--- config.mk ---
export PLATFORM = asap7
export DESIGN_NAME = multiplexer_rr_n
export DESIGN_NICKNAME = d
export VERILOG_FILES = /design/src/rtl/multiplexer_rr_n.sv
export SDC_FILE = /design/constraint.sdc
export NUM_CORES = 1
export LEC_CHECK = 0
export BUFFER_PORTS_ARGS = -buffer_cell BUFx2_ASAP7_75t_R
export CAP_MARGIN = 20
export CORE_ASPECT_RATIO = 0.9
export CORE_UTILIZATION = 50
export CORNER = BC
export CTS_CLUSTER_SIZE = 8
export DETAILED_ROUTE_END_ITERATION = 16
export GPL_ROUTABILITY_DRIVEN = 1
export MAX_ROUTING_LAYER = M5
export PLACE_DENSITY = 0.83
export SETUP_SLACK_MARGIN = 10.0
export SLEW_MARGIN = 20
export SYNTH_ARGS = -nofsm -noshare
export SYNTH_HDL_FRONTEND = slang
export SYNTH_SLANG_ARGS = --single-unit
--- constraint.sdc ---
# times in ps, capacitances in fF
create_clock -name Clock -period 630 [get_ports Clock]
set_input_delay 31.5 -clock Clock [delete_from_list [all_inputs] [get_ports Clock]]
set_output_delay 31.5 -clock Clock [all_outputs]
set_load 2 [all_outputs]
--- src/rtl/multiplexer_rr_n.sv ---
// rtl/multiplexer_rr_n.sv - N-input registered mux/arbiter, static-select or round-robin
module multiplexer_rr_n #(
  parameter int NR_OF_INPUTS   = 4,
  parameter int NR_OF_BITS     = 32,
  parameter int NR_OF_SEL_BITS = 2
) (
  input  logic                                 Clock,
  input  logic                                 nReset,
  input  logic                                 Enable,
  input  logic                                 Mode,
  input  logic [NR_OF_SEL_BITS-1:0]            Sel,
  input  logic [NR_OF_INPUTS*NR_OF_BITS-1:0]   MuxIn,
  input  logic [NR_OF_INPUTS-1:0]              InValid,
  output logic [NR_OF_INPUTS-1:0]              InReady,
  output logic [NR_OF_BITS-1:0]                MuxOut,
  output logic                                 OutValid,
  input  logic                                 OutReady,
  output logic [NR_OF_SEL_BITS-1:0]            GrantIdx
);

  localparam int N  = NR_OF_INPUTS;
  localparam int W  = NR_OF_BITS;
  localparam int SW = NR_OF_SEL_BITS;

  logic [W-1:0]  mux_out_q;
  logic          out_valid_q;
  logic [SW-1:0] grant_idx_q;
  logic [SW-1:0] ptr_q;

  logic          slot_free;
  logic          grant_valid;
  logic [SW-1:0] grant_idx;
  logic [N-1:0]  req_rot;
  logic [W-1:0]  grant_word;
  logic          transfer;

  // (base + offs) mod N, valid for base < N and offs <= N
  function automatic logic [SW-1:0] wrap_add(input logic [SW-1:0] base, input int offs);
    int sum;
    sum = int'(base) + offs;
    if (sum >= N) sum = sum - N;
    return SW'(sum);
  endfunction

  assign slot_free = ~out_valid_q | OutReady;

  // Requests rotated so bit j is channel (ptr + j) mod N
  assign req_rot = N'({InValid, InValid} >> ptr_q);

  always_comb begin
    grant_valid = 1'b0;
    grant_idx   = '0;
    if (Enable && slot_free) begin
      if (!Mode) begin
        for (int i = 0; i < N; i++) begin
          if (SW'(i) == Sel && InValid[i]) begin
            grant_valid = 1'b1;
            grant_idx   = SW'(i);
          end
        end
      end else begin
        for (int j = 0; j < N; j++) begin
          if (!grant_valid && req_rot[j]) begin
            grant_valid = 1'b1;
            grant_idx   = wrap_add(ptr_q, j);
          end
        end
      end
    end
  end

  always_comb begin
    InReady    = '0;
    grant_word = '0;
    for (int i = 0; i < N; i++) begin
      if (SW'(i) == grant_idx) begin
        InReady[i] = grant_valid & nReset;
        grant_word = MuxIn[i*W +: W];
      end
    end
  end

  assign transfer = |(InReady & InValid);

  always_ff @(posedge Clock or negedge nReset) begin
    if (!nReset) begin
      mux_out_q   <= '0;
      out_valid_q <= 1'b0;
      grant_idx_q <= '0;
      ptr_q       <= '0;
    end else begin
      if (transfer) begin
        mux_out_q   <= grant_word;
        grant_idx_q <= grant_idx;
        out_valid_q <= 1'b1;
        if (Mode) ptr_q <= wrap_add(grant_idx, 1);
      end else if (out_valid_q && OutReady) begin
        out_valid_q <= 1'b0;
      end
    end
  end

  assign MuxOut   = mux_out_q;
  assign OutValid = out_valid_q;
  assign GrantIdx = grant_idx_q;

endmodule

==> flow_summary.json, run 1 <==
{
  "drtIter0Drc": 148,
  "drv_slew": 0,
  "cts_setup_buffers": 0,
  "slew_headroom_pct": 35.0,
  "final.setup.worst_slack_ps": 163,
  "start_kind": "flip-flop",
  "layout_commonest_cell": "BUFx2",
  "dr.pass1.iters": 4,
  "numCtsBuffers": 5,
  "synthTopCellsByArea": "DFFASRHQNx1 (26%), OA31x2 (13%), OA211x2 (12%), AO21x1 (11%), AND2x2 (6.4%)",
  "dp_cells": 672,
  "cts_tree": "built",
  "syn_inst": 436,
  "layout-drive-gt1-share_pct": 53.8,
  "n_antenna_cell": 0,
  "ys_async_sr_fraction_pct": 100,
  "start_util_pct": 51.3,
  "cpMaxStageDelayCell": "AND3x1",
  "cts_resized": 0,
  "finalNetCount": 747,
  "antenna_left": 0,
  "viasPerCell": 7.67,
  "ys_seq_elements": 37,
  "seq_area_frac_synth_pct": 25.7,
  "crit_arrival_ps": 435,
  "num-fill-cells": 601,
  "drc": 0,
  "grt_util_all_layers_pct": 14.9,
  "cp-end-kind": "output port",
  "grt_max_degree": 56,
  "wl_m4_um": 218,
  "cap_viol_max_count": 0,
  "place.gp.congestion": 0.607,
  "placement.io_buffers": 177,
  "netlist.area_leader.share_pct": 25.7,
  "post-dp-hpwl_um": 1120,
  "holdCritStartpoint": "OutReady",
  "synth_comb_area_leader": "compound AO/OA/AOI/OAI gates",
  "status": "finished clean",
  "avgSynthCellArea_um2": 0.125,
  "hold_end": "OutValid",
  "htree_levels": 2,
  "root_buffer": "BUFx4",
  "wl_um": 1500,
  "wl_m2_um": 525,
  "finalHoldViolCount": 0,
  "leakagePower_nw": 36.8,
  "finalSetupTns_ps": 0,
  "via_count": 5215,
  "p_per_area_nw_per_um2": 5810,
  "p_int_mw": 0.252,
  "cp.required_ps": 599,
  "synth-simple-area-share_pct": 16.7,
  "place_ws_ps": 215,
  "switchingPower_mw": 0.144,
  "synth-xor-area-share_pct": 0.293,
  "cts_sinks": 37,
  "synth_compound_area_share_pct": 45.9,
  "grt_overflow": 0,
  "setup_viol": 0,
  "r2r-end": "MuxOut[23]",
  "wl_per_cell_um": 2.20,
  "power_switching_share_pct": 36.3,
  "netlist-cell-type-count": 27,
  "synthAdderAreaFrac_pct": 0,
  "rows": 36,
  "die_x_um": 13.0,
  "ys.flop_type": "DFFASRHQNx1",
  "rsz0062_at_grt": "no",
  "first_global_vias": 4967,
  "clockPowerShare_pct": 14.1,
  "io-pin-count": 178,
  "crit_fanout": 55,
  "synth_area_um2": 54.6,
  "clk_pin_slew_ps": 17,
  "ir_drop_mv": 2.45,
  "die_h_um": 11.9,
  "rrSetupSlack_ps": 199,
  "final_cell_mix": "BUFx2 (179), AO21x1 (68), OA211x2 (54)",
  "min_path_type": "in2reg",
  "synth_top_area_cell": "DFFASRHQNx1",
  "ys_warn_count": 1,
  "layout_min_cycle_time_ps": 467,
  "timing.rr.start": "OutValid",
  "finalPower_mw": 0.396,
  "min_path_cells": 3,
  "insertion_delay_ps": 41,
  "period_share_pct": 74.1,
  "coreArea_um2": 107,
  "final_cells": 680,
  "synthToLayoutAreaGrowth_pct": 24.9,
  "power_frac_seq_pct": 31.2,
  "max_freq_ghz": 2.14,
  "fin_worst_skew_ps": 2.41,
  "combPwrFrac_pct": 54.7,
  "die-area_um2": 155,
  "grt_first_pass_wirelength_um": 2330,
  "crit_chain": "OA21x2 -> AND3x1 -> NAND2x1 -> OR3x1 -> INVx1 -> BUFx2",
  "wl_m3_um": 671,
  "reg2regPathDepth": 5,
  "critPathKind": "reg2out",
  "cts.path.max_buffers": 2,
  "cpPeakStageDelay_ps": 104,
  "worst_pin_slew_ps": 208
}
==> metrics by stage <==
stage | hold slack, ps | util, % | cell area (um2)
2_1_floorplan | 14.6 | - | 56.2
3_3_place_gp | 40.2 | 63.1 | 67.3
3_5_place_dp | 40.6 | 63.3 | 67.4
4_1_cts | 6.84 | 64.0 | 68.2
5_1_grt | 6.12 | 64.0 | 68.2
6_report | 7.20 | 64.0 | 68.2
==> worst max-delay path by stage <==
stage	start	end	slack (ps)
2_1_floorplan	ptr_q[1]	MuxOut[16]	379
3_3_place_gp	OutValid	InReady[2]	218
3_5_place_dp	OutValid	MuxOut[23]	215
4_1_cts	OutValid	InReady[2]	170
5_1_grt	OutValid	InReady[2]	151
6_report	OutValid	InReady[2]	163
==> cell type report <==
type	count	area [um2]	share of cell area, %
timing repair buffer	183	13.5	19.7
clock buffer	7	0.758	1.11
multi-input combinational	301	34.4	50.3
inverter	43	1.91	2.80
tie	37	1.62	2.37
tap	72	2.10	3.08
sequential	37	14.0	20.6
==> critical path, delay by kind of cell (launching register included) <==
| kind | cells | cell delay [ps] |
|---|---|---|
| buffers and inverters | 2 | 22 |
| AOI/OAI and AO/OA | 1 | 66 |
| and+or+nand+nor | 3 | 242 |
| DFF | 1 | 49 |
==> routing by layer <==
layer	vias to the layer above	part of all wire (%)	track usage (%)
M1	1954	-	-
M2	2687	35	26.8
M3	490	45	22.3
M4	84	15	3.50
M5	0	5.4	3.36
M6	0	0	-
M7	-	0	-
==> registers in the layout, summed over array words and instances (netlist names) <==
register	flops
MuxOut	32
OutValid	1
ptr_q	2
GrantIdx	2
==> synthesized netlist by cell type, drive strengths merged (4+ instances only) <==
library cell	number
AND2	40
BUF	54
OAI21	4
NAND2	5
DFFASRHQN	37
AND4	25
OA21	6
OR3	4
AO21	68
OR4	4
INV	43
AO32	25
OA211	54
AO221	8
AND3	18
OA31	32
==> power by group through the flow <==
stage | registers, mW | clock network [mW] | logic [mW]
after CTS | 0.124 | 0.0563 | 0.217
after detailed placement | 0.126 | 0 | 0.216
after floorplan | 0.124 | 0 | 0.165
after global routing | 0.125 | 0.0584 | 0.226
after global placement | 0.125 | 0 | 0.212
final | 0.123 | 0.0558 | 0.217
==> cell families after synthesis <==
kind of cell | count (synthesis)
AO/OA/AOI/OAI | 201
AND/OR/NAND/NOR | 99
buffers and inverters | 97
flip-flops | 37
XOR/XNOR | 1
other | 1
==> timing repair <==
action                                 4_1_cts  5_1_grt
endpoints found under the hold margin        1        0
hold buffers                                 1        0
setup endpoints to repair                    0        0
Note: power is estimated with default switching activity, not from simulation.
==> run 2: changes to the inputs <==
CORE_UTILIZATION = 46   (was 50)
PLACE_DENSITY = 0.81   (was 0.83)
clock period = 421 ps   (was 630 ps; I/O delays follow)
==> flow_summary.json, run 2 (same netlist as run 1, synthesis figures left out) <==
{
  "cts.path.max_buffers": 2,
  "max_freq_ghz": 2.87,
  "grt_max_degree": 50,
  "via_count": 5285,
  "worst_pin_slew_ps": 147,
  "antenna_left": 0,
  "design_area_um2": 68.9,
  "final.setup.worst_slack_ps": 72.4,
  "die-area_um2": 166,
  "clk_pin_slew_ps": 16,
  "layout-drive-gt1-share_pct": 54.3,
  "p_per_area_nw_per_um2": 8660,
  "final_cells": 689,
  "wl_per_cell_um": 2.24,
  "place_ws_ps": 113,
  "first_global_vias": 4970,
  "ir_drop_mv": 1.73,
  "status": "complete, but fails checks",
  "die_x_um": 13.5,
  "io-pin-count": 178,
  "synthToLayoutAreaGrowth_pct": 26.2,
  "layout_min_cycle_time_ps": 349,
  "viasPerCell": 7.67,
  "wl_m2_um": 537,
  "numCtsBuffers": 5,
  "slew_headroom_pct": 53.9,
  "period_share_pct": 82.8,
  "cp.required_ps": 400,
  "whs_ps": -1.02,
  "wl_m3_um": 696,
  "finalPower_mw": 0.597,
  "layout_commonest_cell": "BUFx2",
  "cp-end-kind": "output port",
  "wl_um": 1540,
  "grt_first_pass_wirelength_um": 2360,
  "root_buffer": "BUFx4",
  "dp_cells": 680,
  "num-fill-cells": 604,
  "start_kind": "flip-flop",
  "drc": 0,
  "crit_fanout": 33,
  "cap_viol_max_count": 0,
  "crit_arrival_ps": 328,
  "largest_reg_flops": 32,
  "post-dp-hpwl_um": 1160,
  "rows": 37,
  "violations": "negative hold slack",
  "insertion_delay_ps": 42,
  "dpl_cell_area_um2": 68.0,
  "fin_worst_skew_ps": 2.64,
  "die_h_um": 12.3,
  "cts_sinks": 37,
  "wl_m4_um": 220,
  "grt_util_all_layers_pct": 14.4,
  "drv_slew": 0,
  "finalSetupTns_ps": 0,
  "dr.pass1.iters": 4,
  "leakagePower_nw": 37.4,
  "final_util_pct": 60.3,
  "final_cell_mix": "BUFx2 (180), AO21x1 (68), OA211x2 (54)",
  "min_path_type": "in2async",
  "rsz0062_at_grt": "no",
  "htree_levels": 2,
  "finalHoldViolCount": 2,
  "finalNetCount": 754,
  "coreArea_um2": 114,
  "place.gp.congestion": 0.620,
  "n_antenna_cell": 0,
  "placement.io_buffers": 177,
  "cts_tree": "built",
  "setup_viol": 0,
  "start_util_pct": 47.8,
  "grt_overflow": 0,
  "drtIter0Drc": 177,
  "critPathKind": "reg2out"
}
[run 2: cell count changes in the layout (fill, tap and decap cells not counted), sizes merged]
cell	delta
BUF	+7
[run 2: worst max-delay path: stages, from the launching register on]
cell and delay, ps:
DFFASRHQNx1 70, NAND2x1 15, OR3x1 22, AO21x1 16, AOI21x1 36, BUFx6f 27
OAI21x1 10, BUFx3 34, OR3x1 27, INVx1 7, BUFx2 15
[run 2: final cells by class]
class	instances	area, um2	share of cell area, %
Tap cell	74	2.16	3.13
Sequential cell	37	14.0	20.3
Timing Repair Buffer	190	14.1	20.5
Multi-Input combinational cell	301	34.4	49.8
Tie cell	37	1.62	2.35
Inverter	43	1.91	2.77
Clock buffer	7	0.758	1.10
[run 2: power breakdown]
group / switching, mW / total, mW / internal, mW
logic: 0.160 / 0.326 / 0.167
registers: 0.0141 / 0.185 / 0.171
clock network: 0.0439 / 0.0861 / 0.0422
[run 2: worst paths after layout]
kind	slack, ps	to	depth (start not counted)	startpoint
max in group asynchronous	395	MuxOut[5]	1	nReset
min in group Clock	2	MuxOut[24]	3	MuxIn[88]
worst max-delay path	72	InReady[2]	10	ptr_q[0]
worst min register to register	41	OutValid	1	OutValid
worst min-delay path	-1	MuxOut[24]	1	nReset
worst max register to register	111	MuxOut[14]	7	ptr_q[0]
[run 2: repair_timing]
action / 4_1_cts / 5_1_grt
endpoints found under the setup margin: 0 / 0
resized for setup: 0 / 0
setup buffers: 0 / 0
endpoints found under the hold margin: 1 / 0
hold buffers: 2 / 0
[run 2: per-layer routing]
| layer | track usage (%) | share of wire [%] | vias up |
|---|---|---|---|
| M3 | 21.8 | 45 | 507 |
| M7 | - | 0 | - |
| M2 | 24.7 | 35 | 2717 |
| M6 | - | 0 | 0 |
| M4 | 3.72 | 14 | 93 |
| M5 | 3.88 | 5.8 | 0 |
| M1 | - | - | 1968 |
==> run 3: changes to the inputs <==
clock period = 290 ps   (was 421 ps; I/O delays follow)
==> flow_summary.json, run 3 (same netlist as run 1, synthesis figures left out) <==
{
  "clk_pin_slew_ps": 18,
  "ir_drop_mv": 2.46,
  "layout_commonest_cell": "BUFx2",
  "layout_min_cycle_time_ps": 275,
  "cp-end-kind": "flip-flop",
  "post-dp-hpwl_um": 1190,
  "m4_usage_pct": 3.74,
  "insertion_delay_ps": 43,
  "critPathKind": "reg2reg",
  "cap_viol_max_count": 0,
  "fin_worst_skew_ps": 2.92,
  "final_util_pct": 63.6,
  "slew_headroom_pct": 63.6,
  "cts_tree": "built",
  "rows": 37,
  "layout-drive-gt1-share_pct": 57.2,
  "grtUsagem3_pct": 24.3,
  "n_antenna_cell": 0,
  "htree_levels": 2,
  "period_share_pct": 94.7,
  "max_freq_ghz": 3.64,
  "final.setup.worst_slack_ps": 15.4,
  "start_util_pct": 47.8,
  "min_path_type": "in2reg",
  "wl_um": 1650,
  "drtIter0Drc": 156,
  "crit_fanout": 48,
  "io-pin-count": 178,
  "drv_slew": 0,
  "finalHoldViolCount": 0,
  "status": "finished clean",
  "finalSetupTns_ps": 0,
  "coreArea_um2": 114,
  "reg2regPathDepth": 8,
  "via_count": 5517,
  "wl_per_cell_um": 2.26,
  "die_h_um": 12.3,
  "final_cell_mix": "BUFx2 (198), AO21x1 (68), OA211x2 (54)",
  "grt_overflow": 0,
  "rsz0062_at_grt": "no",
  "numCtsBuffers": 5,
  "timing.rr.start": "ptr_q[0]",
  "finalNetCount": 795,
  "start_kind": "flip-flop",
  "largest_reg_flops": 32,
  "placement.io_buffers": 177,
  "antenna_left": 0,
  "synthToLayoutAreaGrowth_pct": 33.0,
  "setup_viol": 0,
  "grt_util_all_layers_pct": 15.4,
  "cts.path.max_buffers": 2,
  "first_global_vias": 5256,
  "grt_max_degree": 49,
  "drc": 0,
  "grt_first_pass_wirelength_um": 2540,
  "cts_sinks": 37,
  "crit_arrival_ps": 304,
  "r2r-end": "MuxOut[18]",
  "root_buffer": "BUFx4",
  "cp.required_ps": 319,
  "worst_pin_slew_ps": 116,
  "leakagePower_nw": 40.8,
  "place.gp.congestion": 0.635,
  "p_per_area_nw_per_um2": 12700,
  "crit_start": "ptr_q[0]",
  "viasPerCell": 7.55,
  "grtUsagem2_pct": 25.7,
  "dr.pass1.iters": 3,
  "rrSetupSlack_ps": 15,
  "die_x_um": 13.5,
  "min_path_cells": 3,
  "grt.busiest_layer": "M2",
  "die-area_um2": 166,
  "crit_path_end": "MuxOut[18]",
  "place_ws_ps": 23.6
}
-- run 3: per-layer routing --
| layer | vias up | wire length [um] |
|---|---|---|
| M1 | 2051 | - |
| M2 | 2825 | 550 |
| M3 | 539 | 759 |
| M4 | 102 | 238 |
| M5 | 0 | 101 |
| M6 | 0 | 0 |
| M7 | - | 0 |
-- run 3: layout make-up --
type	instances	area [um2]
timing repair buffer	231	17.7
multi-input combinational	301	34.4
sequential	37	14.0
clock buffer	6	0.744
tap	74	2.16
clock inverter	2	0.146
inverter	43	1.91
fill	625	41.7
tie	37	1.62
-- run 3: critical path: stages, from the launching register on --
cell         delay, ps
DFFASRHQNx1         54
BUFx3               21
AO221x1             24
AOI221x1            25
OAI21x1             23
BUFx6f              23
AND4x1              28
AO32x1              22
OA31x2              20
-- run 3: report_power, final --
part,switching (mW),leakage [nW],internal [mW]
combinational,0.247,35.7,0.271
sequential,0.0173,4.48,0.247
clock,0.0707,0.707,0.0681
total,0.335,40.8,0.587
-- run 3: worst min path at each step --
stage / from / to
2_1_floorplan: nReset / GrantIdx[0]
3_3_place_gp: OutReady / OutValid
3_5_place_dp: OutReady / OutValid
4_1_cts: MuxIn[12] / MuxOut[12]
5_1_grt: MuxIn[15] / MuxOut[15]
6_report: MuxIn[9] / MuxOut[9]
-- run 3: through the flow --
| step | instances | hold slack (ps) | area, um2 | total power [mW] |
|---|---|---|---|---|
| detailed placement | 688 | 23.8 | 68.9 | 0.753 |
| global route | 731 | 0.291 | 72.7 | 0.950 |
| finish | 731 | 1.07 | 72.7 | 0.922 |
| CTS | 725 | 0.220 | 72.1 | 0.916 |
| global placement | 688 | 23.3 | 68.9 | 0.746 |
| floorplan | 472 | -2.40 | 56.2 | 0.628 |
-- run 3: repair_timing --
item                                    4_1_cts  5_1_grt
resized for setup                             1        1
gates cloned                                  1        1
pin swaps                                     1        1
endpoints found under the setup margin        4       12
hold buffers                                 19        2
hold endpoints to repair                     35        2
setup buffers                                 9        3
